<file path="config.mk">
export PLATFORM = asap7
export DESIGN_NAME = mlp_feature_loader
export DESIGN_NICKNAME = d
export VERILOG_FILES = /design/src/rtl/mlp_feature_loader.sv
export SDC_FILE = /design/constraint.sdc
export NUM_CORES = 1
export LEC_CHECK = 0
export ABC_AREA = 1
export BUFFER_PORTS_ARGS = -buffer_cell BUFx2_ASAP7_75t_R
export CAP_MARGIN = 20
export CORE_MARGIN = 2
export CORE_UTILIZATION = 25
export CORNER = BC
export CTS_CLUSTER_SIZE = 16
export DETAILED_ROUTE_END_ITERATION = 16
export PLACE_DENSITY_LB_ADDON = 0.2
export SYNTH_ARGS = -nofsm -noshare
export SYNTH_HDL_FRONTEND = slang
export SYNTH_SLANG_ARGS = --single-unit
</file>
<file path="constraint.sdc">
# times in ps, capacitances in fF
create_clock -name clk -period 215 [get_ports clk]
set_clock_uncertainty 20 [all_clocks]
set_input_delay 10.75 -clock clk [delete_from_list [all_inputs] [get_ports clk]]
set_output_delay 10.75 -clock clk [all_outputs]
set_load 3 [all_outputs]
</file>
<file path="src/rtl/mlp_feature_loader.sv">
// mlp_feature_loader
// Front-end for the 21x4-bit combinational printed MLP classifier.
// Features arrive one per valid/ready beat and are assembled into the flat
// classifier input vector. That vector is then held for SETTLE_CYC cycles so
// the classifier output can settle. The class index is registered and offered
// on a valid/ready result port.
//
// Optional build macro: FRAME_CHECK_EN
//   When it is defined, every accepted beat is checked against feat_last.
//   A mismatch drops the beat, pulses frame_err and restarts the frame.
//   When it is undefined, feat_last is ignored and frame_err is held at 0.
module mlp_feature_loader #(
  parameter int N_FEAT     = 21,
  parameter int FEAT_W     = 4,
  parameter int CLS_W      = 2,
  parameter int SETTLE_CYC = 1
) (
  input  logic                       clk,
  input  logic                       rst,
  input  logic                       feat_valid,
  output logic                       feat_ready,
  input  logic [FEAT_W-1:0]          feat_data,
  input  logic                       feat_last,
  output logic [N_FEAT*FEAT_W-1:0]   clf_inp,
  input  logic [CLS_W-1:0]           clf_out,
  output logic                       cls_valid,
  input  logic                       cls_ready,
  output logic [CLS_W-1:0]           cls_data,
  output logic                       frame_err
);

  localparam int CNT_W = (N_FEAT > 1) ? $clog2(N_FEAT) : 1;
  localparam int SET_W = $clog2(SETTLE_CYC + 1);

  localparam logic [CNT_W-1:0] LAST_IDX    = CNT_W'(N_FEAT - 1);
  localparam logic [SET_W-1:0] SETTLE_INIT = SET_W'(SETTLE_CYC);
  localparam logic [SET_W-1:0] SETTLE_ONE  = SET_W'(1);

  typedef enum logic [1:0] {
    ST_LOAD   = 2'd0,
    ST_SETTLE = 2'd1,
    ST_HOLD   = 2'd2
  } state_t;

  state_t                      state_r;
  state_t                      state_s;
  logic [CNT_W-1:0]            cnt_r;
  logic [CNT_W-1:0]            cnt_s;
  logic [SET_W-1:0]            settle_r;
  logic [SET_W-1:0]            settle_s;
  logic [N_FEAT*FEAT_W-1:0]    inp_r;
  logic [CLS_W-1:0]            cls_data_r;
  logic                        cls_valid_r;
  logic                        feat_ready_r;
  logic                        frame_err_r;

  logic                        accept_s;
  logic                        beat_err_s;
  logic                        write_s;
  logic                        err_s;
  logic                        capture_s;
  logic                        release_s;

  assign accept_s = feat_valid & feat_ready_r;

`ifdef FRAME_CHECK_EN
  // A beat is malformed when its last flag disagrees with its slot position.
  assign beat_err_s = feat_last ^ (cnt_r == LAST_IDX);
`else
  // Without frame checking a frame ends purely on the beat count.
  logic unused_last_s;
  assign unused_last_s = feat_last;
  assign beat_err_s    = 1'b0;
`endif

  // Next-state logic: beat counting, settle countdown and result handshake.
  always_comb begin
    state_s   = state_r;
    cnt_s     = cnt_r;
    settle_s  = settle_r;
    write_s   = 1'b0;
    err_s     = 1'b0;
    capture_s = 1'b0;
    release_s = 1'b0;
    case (state_r)
      ST_LOAD: begin
        if (accept_s) begin
          if (beat_err_s) begin
            // Malformed frame: drop this beat and restart at feature 0.
            err_s = 1'b1;
            cnt_s = '0;
          end else begin
            write_s = 1'b1;
            if (cnt_r == LAST_IDX) begin
              cnt_s    = '0;
              settle_s = SETTLE_INIT;
              state_s  = ST_SETTLE;
            end else begin
              cnt_s = cnt_r + CNT_W'(1);
            end
          end
        end else begin
          cnt_s = cnt_r;
        end
      end
      ST_SETTLE: begin
        // The count reaching 1 marks the last settle cycle; sample then.
        if (settle_r <= SETTLE_ONE) begin
          capture_s = 1'b1;
          settle_s  = '0;
          state_s   = ST_HOLD;
        end else begin
          settle_s = settle_r - SETTLE_ONE;
        end
      end
      ST_HOLD: begin
        if (cls_ready) begin
          release_s = 1'b1;
          state_s   = ST_LOAD;
        end else begin
          state_s = ST_HOLD;
        end
      end
      default: begin
        state_s  = ST_LOAD;
        cnt_s    = '0;
        settle_s = '0;
      end
    endcase
  end

  // Control registers: state, counters, ready, result and error pulse.
  always_ff @(posedge clk) begin
    if (rst) begin
      state_r      <= ST_LOAD;
      cnt_r        <= '0;
      settle_r     <= '0;
      feat_ready_r <= 1'b1;
      cls_valid_r  <= 1'b0;
      cls_data_r   <= '0;
      frame_err_r  <= 1'b0;
    end else begin
      state_r      <= state_s;
      cnt_r        <= cnt_s;
      settle_r     <= settle_s;
      feat_ready_r <= (state_s == ST_LOAD);
      frame_err_r  <= err_s;
      if (capture_s) begin
        cls_data_r  <= clf_out;
        cls_valid_r <= 1'b1;
      end else if (release_s) begin
        cls_valid_r <= 1'b0;
      end
    end
  end

  // Feature slots: only reset clears them; each accepted beat overwrites its slot.
  always_ff @(posedge clk) begin
    if (rst) begin
      inp_r <= '0;
    end else begin
      for (int k = 0; k < N_FEAT; k++) begin
        if (write_s && (cnt_r == CNT_W'(k))) begin
          inp_r[k*FEAT_W +: FEAT_W] <= feat_data;
        end
      end
    end
  end

  assign feat_ready = feat_ready_r;
  assign clf_inp    = inp_r;
  assign cls_valid  = cls_valid_r;
  assign cls_data   = cls_data_r;
  assign frame_err  = frame_err_r;

endmodule
</file>
<file path="asap7_excerpts/config.mk">
# Excerpt of asap7/config.mk
# A value set with ?= is a default, which the design's own settings replace.
export DONT_USE_CELLS          = *x1p*_ASAP7* *xp*_ASAP7*
export DONT_USE_CELLS          += SDF* ICG*
export IO_PLACER_H             ?= M4
export IO_PLACER_V             ?= M5
export PLACE_DENSITY ?= 0.60
export MIN_ROUTING_LAYER       ?= M2
export MIN_CLK_ROUTING_LAYER   ?= M4
export MAX_ROUTING_LAYER       ?= M7
</file>
<file path="asap7_excerpts/tech.lef">
# Excerpt of asap7/lef/asap7_tech_1x_201209.lef
LAYER M1
  TYPE ROUTING ;
  DIRECTION VERTICAL ;
  PITCH 0.036 ;
  WIDTH 0.018 ;
END M1
LAYER M2
  TYPE ROUTING ;
  DIRECTION HORIZONTAL ;
  WIDTH 0.018 ;
  PITCH 0.045 0.036 ;
END M2
LAYER M3
  TYPE ROUTING ;
  DIRECTION VERTICAL ;
  PITCH 0.036 ;
  WIDTH 0.018 ;
END M3
LAYER M4
  TYPE ROUTING ;
  DIRECTION HORIZONTAL ;
  PITCH 0.048 ;
  WIDTH 0.024 ;
END M4
LAYER M5
  TYPE ROUTING ;
  DIRECTION VERTICAL ;
  PITCH 0.048 ;
  WIDTH 0.024 ;
END M5
LAYER M6
  TYPE ROUTING ;
  DIRECTION HORIZONTAL ;
  PITCH 0.064 ;
  WIDTH 0.032 ;
END M6
LAYER M7
  TYPE ROUTING ;
  DIRECTION VERTICAL ;
  PITCH 0.064 ;
  WIDTH 0.032 ;
  TYPE ROUTING ;
  DIRECTION VERTICAL ;
END M7
# Excerpt of asap7/lef/asap7sc7p5t_28_R_1x_220121a.lef
SITE asap7sc7p5t
  CLASS CORE ;
  SIZE 0.054 BY 0.270 ;
END asap7sc7p5t
</file>
<file path="asap7_excerpts/setRC.tcl">
# Excerpt of asap7/setRC.tcl
# kohm/um and fF/um, for estimates until the routed wires are extracted.
set_layer_rc -layer M2 -resistance 4.62311E-02 -capacitance 1.84542E-01
set_layer_rc -layer M3 -resistance 3.63251E-02 -capacitance 1.53955E-01
set_layer_rc -layer M4 -resistance 2.03083E-02 -capacitance 1.89434E-01
set_layer_rc -layer M5 -resistance 1.93005E-02 -capacitance 1.71593E-01
set_layer_rc -layer M6 -resistance 1.18619E-02 -capacitance 1.76146E-01
set_layer_rc -layer M7 -resistance 1.25311E-02 -capacitance 1.47030E-01
set_wire_rc -signal -resistance 3.23151E-02 -capacitance 1.73323E-01
set_wire_rc -clock -resistance 5.13971E-02 -capacitance 1.44549E-01
</file>
<file path="asap7_excerpts/cells.lib">
/* Excerpt of the cell library that the flow read, with its values unchanged. Cells: for some kinds
   of gate, the type with the most total area after synthesis of run 1. It also covers part of the
   worst setup path after synthesis of run 1. Some of that path's arcs have their delay table, with
   only the index points near the path's slews and loads. Further tables are examples, with their
   first few index points only. All files have the units and conditions of the first. Everything
   else is left out. */
/* asap7/lib/NLDM/asap7sc7p5t_INVBUF_RVT_FF_nldm_220122.lib.gz */
library (asap7sc7p5t_INVBUF_RVT_FF_nldm_211120) {
  delay_model : table_lookup;
  capacitive_load_unit (1,ff);
  leakage_power_unit : "1pW";
  time_unit : "1ps";
  voltage_unit : "1V";
  nom_temperature : 0;
  nom_voltage : 0.77;
  operating_conditions (PVT_0P77V_0C) {
    process : 1;
    temperature : 0;
    voltage : 0.77;
  }
  cell (INVx1_ASAP7_75t_R) {
    area : 0.04374;
    leakage_power () {
      value : 32.6162;
    }
    pin (Y) {
      direction : output;
      function : "!A";
      max_capacitance : 46.08;
    }
    pin (A) {
      direction : input;
      capacitance : 0.683716;
    }
  }
}
/* asap7/lib/NLDM/asap7sc7p5t_OA_RVT_FF_nldm_211120.lib.gz */
library (asap7sc7p5t_OA_RVT_FF_nldm_211120) {
  lu_table_template (delay_template_7x7_x1) {
    variable_1 : input_net_transition;
    variable_2 : total_output_net_capacitance;
  }
  cell (OAI21x1_ASAP7_75t_R) {
    area : 0.11664;
    leakage_power () {
      value : 91.5746;
    }
    pin (Y) {
      direction : output;
      function : "(!A1 * !A2) + (!B)";
      max_capacitance : 46.08;
      timing () {
        related_pin : "A2";
        timing_sense : negative_unate;
        timing_type : combinational;
        cell_fall (delay_template_7x7_x1) {
          index_1 ("40, 80, 160");
          index_2 ("1.44, 2.88");
          values ( \
            "12.3779, 16.1787", \
            "15.118, 19.957", \
            "18.3007, 24.6923" \
          );
        }
      }
    }
    pin (A1) {
      direction : input;
      capacitance : 1.23921;
    }
    pin (A2) {
      direction : input;
      capacitance : 1.07892;
    }
    pin (B) {
      direction : input;
      capacitance : 1.37889;
    }
  }
}
/* asap7/lib/NLDM/asap7sc7p5t_SIMPLE_RVT_FF_nldm_211120.lib.gz */
library (asap7sc7p5t_SIMPLE_RVT_FF_nldm_250407) {
  lu_table_template (delay_template_7x7) {
    variable_1 : input_net_transition;
    variable_2 : total_output_net_capacitance;
  }
  cell (AND2x2_ASAP7_75t_R) {
    area : 0.08748;
    cell_leakage_power : 91.3895;
    leakage_power () {
      value : 91.3895;
    }
    pin (Y) {
      direction : output;
      function : "(A * B)";
      max_capacitance : 92.16;
    }
    pin (A) {
      direction : input;
      capacitance : 0.565527;
    }
    pin (B) {
      direction : input;
      capacitance : 0.577011;
    }
  }
  cell (NAND3x2_ASAP7_75t_R) {
    area : 0.2916;
    pin (Y) {
      direction : output;
      function : "(!A) + (!B) + (!C)";
      max_capacitance : 92.16;
      timing () {
        related_pin : "A";
        timing_sense : negative_unate;
        timing_type : combinational;
        cell_rise (delay_template_7x7) {
          index_1 ("10, 20");
          index_2 ("5.76, 11.52, 23.04");
          values ( \
            "15.2641, 23.216, 38.7518", \
            "18.5609, 26.5269, 42.152" \
          );
        }
      }
    }
    pin (A) {
      direction : input;
      capacitance : 2.8911;
    }
    pin (B) {
      direction : input;
      capacitance : 2.82094;
    }
    pin (C) {
      direction : input;
      capacitance : 2.6173;
    }
  }
  cell (NOR2x2_ASAP7_75t_R) {
    area : 0.1458;
    cell_leakage_power : 91.7483;
    leakage_power () {
      value : 91.7483;
    }
    pin (Y) {
      direction : output;
      function : "(!A * !B)";
      max_capacitance : 92.16;
      timing () {
        related_pin : "B";
        timing_sense : negative_unate;
        timing_type : combinational;
        cell_rise (delay_template_7x7) {
          index_1 ("10, 20");
          index_2 ("1.44, 2.88");
          values ( \
            "7.48035, 9.57951", \
            "9.25752, 12.0381" \
          );
        }
      }
    }
    pin (A) {
      direction : input;
      capacitance : 2.10831;
    }
    pin (B) {
      direction : input;
      capacitance : 2.22658;
    }
  }
}
/* asap7/lib/NLDM/asap7sc7p5t_SEQ_RVT_FF_nldm_220123.lib */
library (asap7sc7p5t_SEQ_RVT_FF_nldm_220123) {
  lu_table_template (delay_template_7x7) {
    variable_1 : input_net_transition;
    variable_2 : total_output_net_capacitance;
  }
  power_lut_template (passive_power_template_7x1) {
    variable_1 : input_transition_time;
  }
  cell (DFFHQNx1_ASAP7_75t_R) {
    area : 0.2916;
    leakage_power () {
      value : 150.698;
    }
    pin (QN) {
      direction : output;
      function : "IQN";
      max_capacitance : 46.08;
      timing () {
        related_pin : "CLK";
        timing_sense : non_unate;
        timing_type : rising_edge;
        cell_fall (delay_template_7x7) {
          index_1 ("5, 10, 20");
          index_2 ("2.88, 5.76");
          values ( \
            "41.5655, 50.4255", \
            "43.095, 51.954", \
            "45.8049, 54.6668" \
          );
        }
      }
    }
    pin (CLK) {
      direction : input;
      capacitance : 0.52201;
      internal_power () {
        when : "(!D * !QN)";
        fall_power (passive_power_template_7x1) {
          index_1 ("5, 10");
          values ( \
            "0.729938, 0.724046" \
          );
        }
      }
    }
    pin (D) {
      direction : input;
      capacitance : 0.62135;
    }
    ff (IQN,IQNN) {
      clocked_on : "CLK";
      next_state : "!D";
    }
  }
}
</file>
# Cells and area after synthesis of run 1, for the excerpt's cell types
[synth_cell_usage] cell="DFFHQNx1" n=95 total_area_um2=27.702
[synth_cell_usage] cell="OAI21x1" n=63 total_area_um2=7.348
[synth_cell_usage] cell="NOR2x2" n=40 total_area_um2=5.832
[synth_cell_usage] cell="INVx1" n=99 total_area_um2=4.330
[synth_cell_usage] cell="AND2x2" n=48 total_area_um2=4.199
[synth_cell_usage] cell="NAND3x2" n=12 total_area_um2=3.499
[synth_cell_usage] cell="types not in the excerpt (26)" n=184 total_area_um2=19.741
[synth_cell_usage] cell="all cells" n=541 total_area_um2=72.652

# Worst setup path after synthesis of run 1, arc by arc
# Ideal clock, no wire load.
[synth_path_start] path_type="register to register" launch_clk_at_ps=0.0
[synth_path_arcs] cell="DFFHQNx1" pins="CLK -> QN" edge_in_out="rise -> fall" in_slew_ps=0.0 fanout=3 output_load_fF=3.77 cell_delay_ps=42.8
[synth_path_arcs] cell="NAND2x2" pins="A -> Y" edge_in_out="fall -> rise" in_slew_ps=28.9 fanout=5 output_load_fF=7.60 cell_delay_ps=24.1
[synth_path_arcs] cell="NOR3x2" pins="C -> Y" edge_in_out="rise -> fall" in_slew_ps=31.5 fanout=2 output_load_fF=3.93 cell_delay_ps=20.4
[synth_path_arcs] cell="BUFx12f" pins="A -> Y" edge_in_out="fall -> fall" in_slew_ps=23.1 fanout=10 output_load_fF=28.24 cell_delay_ps=23.5
[synth_path_arcs] cell="NAND3x2" pins="A -> Y" edge_in_out="fall -> rise" in_slew_ps=18.0 fanout=8 output_load_fF=8.82 cell_delay_ps=22.1
[synth_path_arcs] cell="OAI21x1" pins="A2 -> Y" edge_in_out="rise -> fall" in_slew_ps=45.5 fanout=1 output_load_fF=2.22 cell_delay_ps=14.9
[synth_path_arcs] cell="NOR2x2" pins="B -> Y" edge_in_out="fall -> rise" in_slew_ps=19.8 fanout=1 output_load_fF=0.62 cell_delay_ps=7.6
[synth_path_end] arrival_time_ps=155.4 t_required_ps=179.6 path_slack_ps=24.2

==> results of run 1 <==
==> state kept, by name (all words and copies together), names as in the netlist <==
register    flops
clf_inp        84
cls_data        2
cls_valid       1
cnt_r           5
feat_ready      1
state_r         2
==> kinds of logic (layout without fill, tap and decap cells) <==
logic type,Yosys count,after routing,share of synthesized area (%)
simple gates,193,193,32.9
xor+xnor,1,1,0.221
compound gates,120,120,18.3
other cells,1,1,0.0602
flops,95,95,38.1
buf+inv,131,267,10.4
==> worst max-delay path, stage by stage (launching register included) <==
cell	delay (ps)
DFFHQNx1	46
INVx4	8
NAND2x2	16
NOR3x2	14
BUFx6f	26
NAND3x2	34
OAI21x1	15
NOR2x2	9
==> final cells by class <==
class,instances,area (sq um)
inverters,105,4.78
clock inverters,3,0.525
well taps,124,3.62
fillers,1361,197
flip-flops and latches,95,27.7
repair buffers,146,11.1
multi-input cells,314,37.3
clock buffers,13,1.98
tie cells,1,0.0437
==> routing by layer <==
metal / wire [um] / global-route usage [%]
M2: 642 / 9.52
M3: 811 / 9.57
M4: 134 / 2.18
M5: 68 / 1.28
M6: 0 / 0
M7: 0 / 0
==> power breakdown <==
part           internal [mW]  switching (mW)  total (mW)
logic                 0.0585           0.111       0.170
registers              0.673         0.00564       0.678
clock network          0.253           0.254       0.507
==> worst max-delay path by stage <==
stage                     cells past startpoint           to        from  slack (ps)
after floorplan                               6  clf_inp[48]  state_r[1]          24
after global placement                        6  clf_inp[53]  state_r[1]           5
after detailed placement                      6  clf_inp[55]  state_r[1]           3
after CTS                                     6  clf_inp[19]  state_r[1]           2
after global routing                          7  clf_inp[52]  feat_ready           1
final                                         7  clf_inp[52]  feat_ready           8
==> cell usage after synthesis (all sizes together) <==
| master | count |
|---|---|
| TIELO | 1 |
| INV | 105 |
| DFFHQN | 95 |
| AND4 | 1 |
| AND2 | 63 |
| AND3 | 3 |
| NAND3 | 19 |
| NAND2 | 25 |
| NOR3 | 2 |
| OR2 | 4 |
| OA21 | 2 |
| OR4 | 12 |
| AOI21 | 29 |
| XOR2 | 1 |
| NOR2 | 64 |
| OA211 | 3 |
| AO21 | 23 |
| OAI21 | 63 |
| BUF | 26 |
==> what timing repair did <==
action / 4_1_cts / 5_1_grt
endpoints found under the setup margin: 0 / 17
setup buffers: 0 / 6
hold endpoints to repair: 95 / 0
hold buffers: 29 / 0
==> cells in the final DEF, fill, tap and decap left out, types with 4 or more instances in the layout <==
master,Yosys,routed
AND2x4,15,15
OR2x2,4,4
AND2x2,48,48
BUFx3,3,17
BUFx2,10,127
OAI21x1,63,63
NAND3x1,7,7
NAND2x2,4,4
AOI21x1,29,29
OR4x1,12,12
AO21x1,23,23
NOR2x2,40,40
NAND3x2,12,12
NOR2x1,24,24
DFFHQNx1,95,95
BUFx4,1,9
NAND2x1,21,21
INVx1,99,99
==> stage by stage <==
step / hold slack [ps] / cell area [sq um] / std cells / util, %
after detailed placement: 13.7 / 82.0 / 750 / 28.9
after global routing: 1.18 / 87.1 / 801 / 30.7
final: 1.85 / 87.1 / 801 / 30.7
after CTS: 0.553 / 86.6 / 795 / 30.5
after floorplan: 0.367 / 72.7 / 541 / -
after global placement: 13.4 / 82.0 / 750 / 28.9
==> flow_metrics.py, run 1 <==
metrics = {
    "clock_tree": {
        "cts_tree": "done",
        "clkSinkCount": 95,
        "clk_pin_slew_worst_paths_ps": 23,
        "clkLatencyLatePin_ps": 50,
        "postCtsResizedCells": 0,
        "numCtsBuffers": 9,
        "cts_htree_levels": 3,
        "ctsRootBufferMaster": "BUFx4",
        "cts_buffer_depth": 2,
    },
    "power_and_ir_drop": {
        "finalPower_mw": 1.35,
        "power.density_nw_per_um2": 15600,
        "power.leakage_nw": 55.2,
        "ir_drop_mv": 3.87,
    },
    "timing": {
        "rsz0062_at_grt": "no",
        "final.setup.worst_slack_ps": 7.65,
        "tns_ps": 0,
        "layout_worst_path_cycle_share_pct": 96.4,
        "setup_viol_count_final": 0,
        "final-hold-violation-count": 0,
        "fin_crit_ps": 207,
        "slew_headroom_pct": 62.7,
        "worst_pin_slew_ps": 120,
        "fmax_mhz": 4820,
        "finalMaxSlewViolations": 0,
    },
    "critical_path": {
        "reg2reg_depth": 7,
        "r2r_end": "clf_inp[52]",
        "cp-end-kind": "flop",
        "start_kind": "flop",
        "r2r_slack_ps": 8,
        "r2r-start": "feat_ready",
        "cp_data_arrival_time_ps": 230,
        "worstSetupPathType": "reg2reg",
        "crit_fanout": 11,
        "cp.required_ps": 238,
    },
    "drt": {
        "wirelength_mm": 1.66,
        "viasPerCell": 5.77,
        "vias": 4625,
        "first_pass_iters": 4,
        "drtAntennaViolNets": 0,
        "routedWlPerCell_um": 2.07,
        "drc": 0,
        "drtIter0Drc": 98,
    },
    "synth": {
        "synth_top_area_share_pct": 38.1,
        "syn_area_sq_um": 72.7,
        "synth.avg_cell_area_sq_um": 0.134,
        "ys_ff_latch": 95,
        "synth_cell_types": 32,
        "yosysSeqAreaShare_pct": 38.1,
        "ys_warn_count": 1,
        "synthCells": 541,
        "synth_fp_nets": 552,
        "yosys.area.top_type": "DFFHQNx1",
        "synth.area.top_cells": "DFFHQNx1 (38%), OAI21x1 (10%), NOR2x2 (8.0%)",
    },
    "layout": {
        "n_antenna_cell": 0,
        "nNetsFinal": 683,
        "layout-drive-gt1-share_pct": 44.2,
        "syn_to_final_growth_pct": 19.9,
    },
    "floorplan": {
        "boundaryPins": 100,
        "core_area_sq_um": 284,
        "dieWidth_um": 21.0,
        "rows": 62,
        "die_h_um": 21.0,
        "start_util_pct": 25.6,
        "dieArea_sq_um": 443,
    },
    "global_routing": {
        "grt_overflow": 0,
        "grt_use_total_pct": 4.65,
        "grt_first_pass_wirelength_mm": 2.54,
        "grt_pass1_vias": 4623,
        "grt_max_degree": 35,
    },
    "placement": {
        "place_ws_ps": 3.31,
        "gp_congestion": 0.516,
        "io_buffers": 97,
        "dp_hpwl_mm": 1.24,
    },
    "outcome": {
        "status": "completed",
    },
    "worst_hold_path": {
        "min_from": "feat_data[3]",
        "hp-class": "in2reg",
        "min_path_cells": 6,
        "holdPathEnd": "clf_inp[47]",
    },
    "run": {
        "drv_cap": 0,
    },
}
Note: power is estimated with default switching activity, not from simulation.
==> run 2, diff against run 1 <==
--- a/config.mk
+++ b/config.mk
@@ -9,7 +9,7 @@
 export BUFFER_PORTS_ARGS = -buffer_cell BUFx2_ASAP7_75t_R
 export CAP_MARGIN = 20
 export CORE_MARGIN = 2
-export CORE_UTILIZATION = 25
+export CORE_UTILIZATION = 40
 export CORNER = BC
 export CTS_CLUSTER_SIZE = 16
 export DETAILED_ROUTE_END_ITERATION = 16
==> flow_metrics.py, run 2 (same netlist as run 1, synthesis figures left out) <==
metrics = {
    "placement": {
        "place_ws_ps": 3.69,
        "gp_congestion": 0.549,
        "io_buffers": 97,
        "dp_hpwl_mm": 1.10,
    },
    "outcome": {
        "status": "completed",
    },
    "power_and_ir_drop": {
        "ir_drop_mv": 6.35,
        "power.density_nw_per_um2": 16100,
        "power.leakage_nw": 55.4,
    },
    "floorplan": {
        "start_util_pct": 41.0,
        "dieWidth_um": 17.5,
        "boundaryPins": 100,
        "dieArea_sq_um": 305,
        "die_h_um": 17.5,
        "rows": 49,
        "core_area_sq_um": 177,
    },
    "layout": {
        "layout.area.seq_sq_um": 27.7,
        "nNetsFinal": 687,
        "mostFrequentLayoutCells": "BUFx2 (130), INVx1 (99), DFFHQNx1 (95)",
        "multiInputGateArea_sq_um": 37.3,
        "n_fill_cell": 940,
        "syn_to_final_growth_pct": 19.5,
        "n_antenna_cell": 0,
        "layout_commonest_cell": "BUFx2",
        "layout-drive-gt1-share_pct": 44.5,
        "largest_reg_flops": 84,
    },
    "timing": {
        "tns_ps": 0,
        "fmax_mhz": 4880,
        "slew_headroom_pct": 73.5,
        "setup_viol_count_final": 0,
        "layout_worst_path_cycle_share_pct": 95.4,
        "final.setup.worst_slack_ps": 9.88,
        "final-hold-violation-count": 0,
        "fin_crit_ps": 205,
        "rsz0062_at_grt": "no",
        "worst_pin_slew_ps": 84.7,
        "finalMaxSlewViolations": 0,
    },
    "clock_tree": {
        "clkSinkCount": 95,
        "cts_tree": "done",
        "cts_buffer_depth": 2,
        "ctsRootBufferMaster": "BUFx4",
        "clk_pin_slew_worst_paths_ps": 22,
        "postCtsResizedCells": 0,
        "clkLatencyLatePin_ps": 50,
        "numCtsBuffers": 9,
        "cts_htree_levels": 3,
    },
    "critical_path": {
        "start_kind": "flop",
        "cp-end-kind": "flop",
        "cp_data_arrival_time_ps": 222,
        "r2r_slack_ps": 10,
        "worstSetupPathType": "reg2reg",
        "reg2reg_depth": 5,
        "r2r-start": "cnt_r[3]",
        "r2r_end": "clf_inp[29]",
        "setup.worst_path.start": "cnt_r[3]",
        "crit_fanout": 8,
        "cp.required_ps": 232,
    },
    "global_routing": {
        "grt_pass1_vias": 4579,
        "grt_use_total_pct": 5.99,
        "grt_max_degree": 25,
        "grt_first_pass_wirelength_mm": 2.34,
        "grt_overflow": 0,
    },
    "worst_hold_path": {
        "min_from": "feat_data[2]",
        "min_path_cells": 6,
        "hp-class": "in2reg",
        "holdPathEnd": "clf_inp[46]",
    },
    "drt": {
        "wirelength_mm": 1.47,
        "first_pass_iters": 4,
        "routedWlPerCell_um": 1.89,
        "vias": 4644,
        "drtAntennaViolNets": 0,
        "drtIter0Drc": 107,
        "viasPerCell": 5.96,
        "drc": 0,
    },
    "run": {
        "drv_cap": 0,
    },
}
==> run 2: changes by cell type in the layout (fill, tap and decap cells not counted) <==
cell and change:
INVx3 +3, INVx5 -1, BUFx4f -1, CKINVDCx5p33 -1, BUFx3 -2, BUFx6f +2, BUFx24 +1, BUFx2 +3
==> run 2: what timing repair did <==
action / in CTS / in global routing
endpoints found under the hold margin: 72 / 0
setup buffers: 0 / 2
endpoints found under the setup margin: 0 / 8
hold buffers: 33 / 0
==> run 2: layout make-up <==
cell class                      instances  share of cell area [%]
Timing Repair Buffer                  150                    13.3
Sequential cell                        95                    31.9
Clock buffer                           12                    2.57
Tap cell                               98                    3.29
Clock inverter                          4                   0.370
Multi-Input combinational cell        314                    43.0
Tie cell                                1                  0.0504
Inverter                              105                    5.51
==> run 2: routing by layer <==
layer  global-route usage, %  wire length [um]  vias up
M2                      12.0               547     2470
M7                         0                 0        -
M4                      2.54               116       75
M3                      12.4               742      176
M1                         -                 -     1923
M5                      2.13                65        0
M6                         0                 0        0
==> run 2: metrics by stage <==
step / power [mW] / cell area, sq um / instances / utilization [%] / hold slack [ps]
final: 1.39 / 86.8 / 779 / 49.0 / 3.07
after global routing: 1.43 / 86.8 / 779 / 49.0 / 2.11
after CTS: 1.40 / 86.6 / 777 / 48.9 / 0.607
after detailed placement: 0.865 / 81.7 / 728 / 46.1 / 13.6
after global placement: 0.864 / 81.7 / 728 / 46.1 / 13.4
after floorplan: 0.846 / 72.7 / 541 / - / 0.367
==> run 2: critical path: stages, from the launching register on <==
cell      delay (ps)
DFFHQNx1          58
NAND2x1           26
INVx1             28
AND2x4            29
AO21x1            20
AOI21x1            9
==> run 2: where the power goes <==
group	switching, mW	leakage [nW]	internal [mW]	total (mW)
combinational	0.110	37.5	0.0594	0.169
clock	0.249	2.28	0.297	0.546
sequential	0.00643	15.6	0.673	0.679
==> run 2: worst max path at each step <==
| stage | endpoint | slack, ps | cells after the start |
|---|---|---|---|
| 3_5_place_dp | clf_inp[37] | 4 | 6 |
| 2_1_floorplan | clf_inp[48] | 24 | 6 |
| 6_report | clf_inp[29] | 10 | 5 |
| 3_3_place_gp | clf_inp[26] | 5 | 6 |
| 4_1_cts | clf_inp[37] | 5 | 6 |
| 5_1_grt | clf_inp[29] | 5 | 5 |
==> run 3, diff against run 2 <==
--- a/config.mk
+++ b/config.mk
@@ -6,13 +6,14 @@
 export NUM_CORES = 1
 export LEC_CHECK = 0
 export ABC_AREA = 1
-export BUFFER_PORTS_ARGS = -buffer_cell BUFx2_ASAP7_75t_R
+export BUFFER_PORTS_ARGS = -buffer_cell BUFx3_ASAP7_75t_R
 export CAP_MARGIN = 20
 export CORE_MARGIN = 2
-export CORE_UTILIZATION = 40
+export CORE_UTILIZATION = 47
 export CORNER = BC
 export CTS_CLUSTER_SIZE = 16
 export DETAILED_ROUTE_END_ITERATION = 16
+export GPL_ROUTABILITY_DRIVEN = 1
 export PLACE_DENSITY_LB_ADDON = 0.2
 export SYNTH_ARGS = -nofsm -noshare
 export SYNTH_HDL_FRONTEND = slang
==> flow_metrics.py, run 3 (same netlist as run 1, synthesis figures left out) <==
metrics = {
    "drt": {
        "first_pass_iters": 3,
        "wirelength_mm": 1.43,
        "routedWlPerCell_um": 1.88,
        "dr_wl_m3_um": 674,
        "drtIter0Drc": 81,
        "wl_m2_um": 550,
        "drc": 0,
        "vias": 4639,
        "routed-wl-m4_um": 131,
        "viasPerCell": 6.12,
        "drtAntennaViolNets": 0,
    },
    "critical_path": {
        "crit_fanout": 9,
        "cp_cell_sequence": "NAND2x2 > NOR3x2 > BUFx6f > NAND3x2 > OAI21x1 > NOR2x2",
        "worstSetupPathType": "reg2reg",
        "cp.required_ps": 235,
        "r2r-start": "state_r[1]",
        "setup.worst_path.start": "state_r[1]",
        "slowest_delay_ps": 50,
        "cp-end-kind": "flop",
        "cp_data_arrival_time_ps": 226,
        "slowest_stage": "DFFHQNx1",
        "start_kind": "flop",
    },
    "timing": {
        "final-hold-violation-count": 0,
        "tns_ps": 0,
        "fin_crit_ps": 206,
        "rsz0062_at_grt": "no",
        "worst_pin_slew_ps": 90.3,
        "finalMaxSlewViolations": 0,
        "fmax_mhz": 4860,
        "layout_worst_path_cycle_share_pct": 95.7,
        "setup_viol_count_final": 0,
        "final.setup.worst_slack_ps": 9.29,
        "slew_headroom_pct": 71.8,
    },
    "power_and_ir_drop": {
        "power.leakage_nw": 56.8,
        "power.density_nw_per_um2": 14400,
        "finalPower_mw": 1.24,
        "ir_drop_mv": 4.65,
    },
    "floorplan": {
        "dieArea_sq_um": 270,
        "rows": 45,
        "die_h_um": 16.4,
        "start_util_pct": 48.4,
        "boundaryPins": 100,
        "core_area_sq_um": 150,
        "dieWidth_um": 16.4,
    },
    "worst_hold_path": {
        "hp-class": "in2reg",
        "min_from": "feat_data[1]",
    },
    "layout": {
        "n_antenna_cell": 0,
        "syn_to_final_growth_pct": 18.4,
        "mostFrequentLayoutCells": "BUFx3 (105), INVx1 (99), DFFHQNx1 (95)",
        "layout-drive-gt1-share_pct": 43.4,
        "layout_commonest_cell": "BUFx3",
        "fin_util_pct": 57.3,
        "nNetsFinal": 676,
        "largest_reg_flops": 84,
    },
    "global_routing": {
        "grt_max_degree": 25,
        "grt_use_total_pct": 6.61,
        "grt_overflow": 0,
        "grt_first_pass_wirelength_mm": 2.30,
        "grt_pass1_vias": 4570,
    },
    "clock_tree": {
        "clkSinkCount": 95,
        "cts_htree_levels": 3,
        "clk_pin_slew_worst_paths_ps": 20,
        "ctsRootBufferMaster": "BUFx4",
        "cts_buffer_depth": 2,
        "numCtsBuffers": 9,
        "cts_tree": "done",
        "clkLatencyLatePin_ps": 49,
    },
    "placement": {
        "place_ws_ps": -0.298,
        "dp_hpwl_mm": 1.05,
        "gp_congestion": 0.551,
        "io_buffers": 97,
    },
    "outcome": {
        "status": "completed",
    },
    "run": {
        "drv_cap": 0,
    },
}
## run 3: cell count changes in the layout (fill, tap and decap cells not counted)
cell / delta
BUFx2: -97
BUFx3: +90
BUFx24: -3
INVx3: -3
BUFx12: +2
BUFx6f: -1
INVx5: -1
## run 3: report_power, final
part	leakage, nW	internal [mW]	total, mW	switching (mW)
Combinational	39.9	0.0582	0.166	0.108
Sequential	15.6	0.674	0.680	0.00659
Clock	1.27	0.181	0.394	0.214
Total	56.8	0.913	1.24	0.329
## run 3: final cells by class
class / instances / area, sq um
Inverter: 105 / 4.78
Tap cell: 90 / 2.62
Sequential cell: 95 / 27.7
Multi-Input combinational cell: 314 / 37.3
Fill cell: 807 / 64.2
Tie cell: 1 / 0.0437
Clock buffer: 14 / 1.60
Timing Repair Buffer: 139 / 12.0
## run 3: what timing repair did
action / in CTS / in global routing
setup endpoints to repair: 0 / 14
resized for setup: 0 / 3
hold buffers: 30 / 0
setup buffers: 0 / 1
hold endpoints to repair: 94 / 0
## run 3: path summary, 6_finish.rpt
| path | slack [ps] | cells after the start | endpoint |
|---|---|---|---|
| max reg2reg | 9 | 6 | clf_inp[56] |
| max | 9 | 6 | clf_inp[56] |
| min | 3 | 5 | clf_inp[69] |
| min reg2reg | 18 | 1 | clf_inp[17] |
## run 3: worst max-delay path, delay by kind of cell (launching register included)
| family | cells | cell delay [ps] |
|---|---|---|
| compound gates | 1 | 15 |
| buf+inv | 1 | 23 |
| flops | 1 | 50 |
| simple gates | 4 | 79 |
## run 3: through the flow
step	std cells	area, sq um	hold WS [ps]
2_1_floorplan	541	72.7	0.367
3_3_place_gp	713	82.1	12.5
3_5_place_dp	713	82.1	12.6
4_1_cts	757	85.9	0.207
5_1_grt	758	86.1	0.718
6_report	758	86.1	2.61
## run 3: routing by layer
layer,GRT usage [%],share of wire [%]
M4,2.78,9.2
M6,0,0
M3,13.1,47
M2,13.8,39
M5,2.48,4.8
M7,0,0
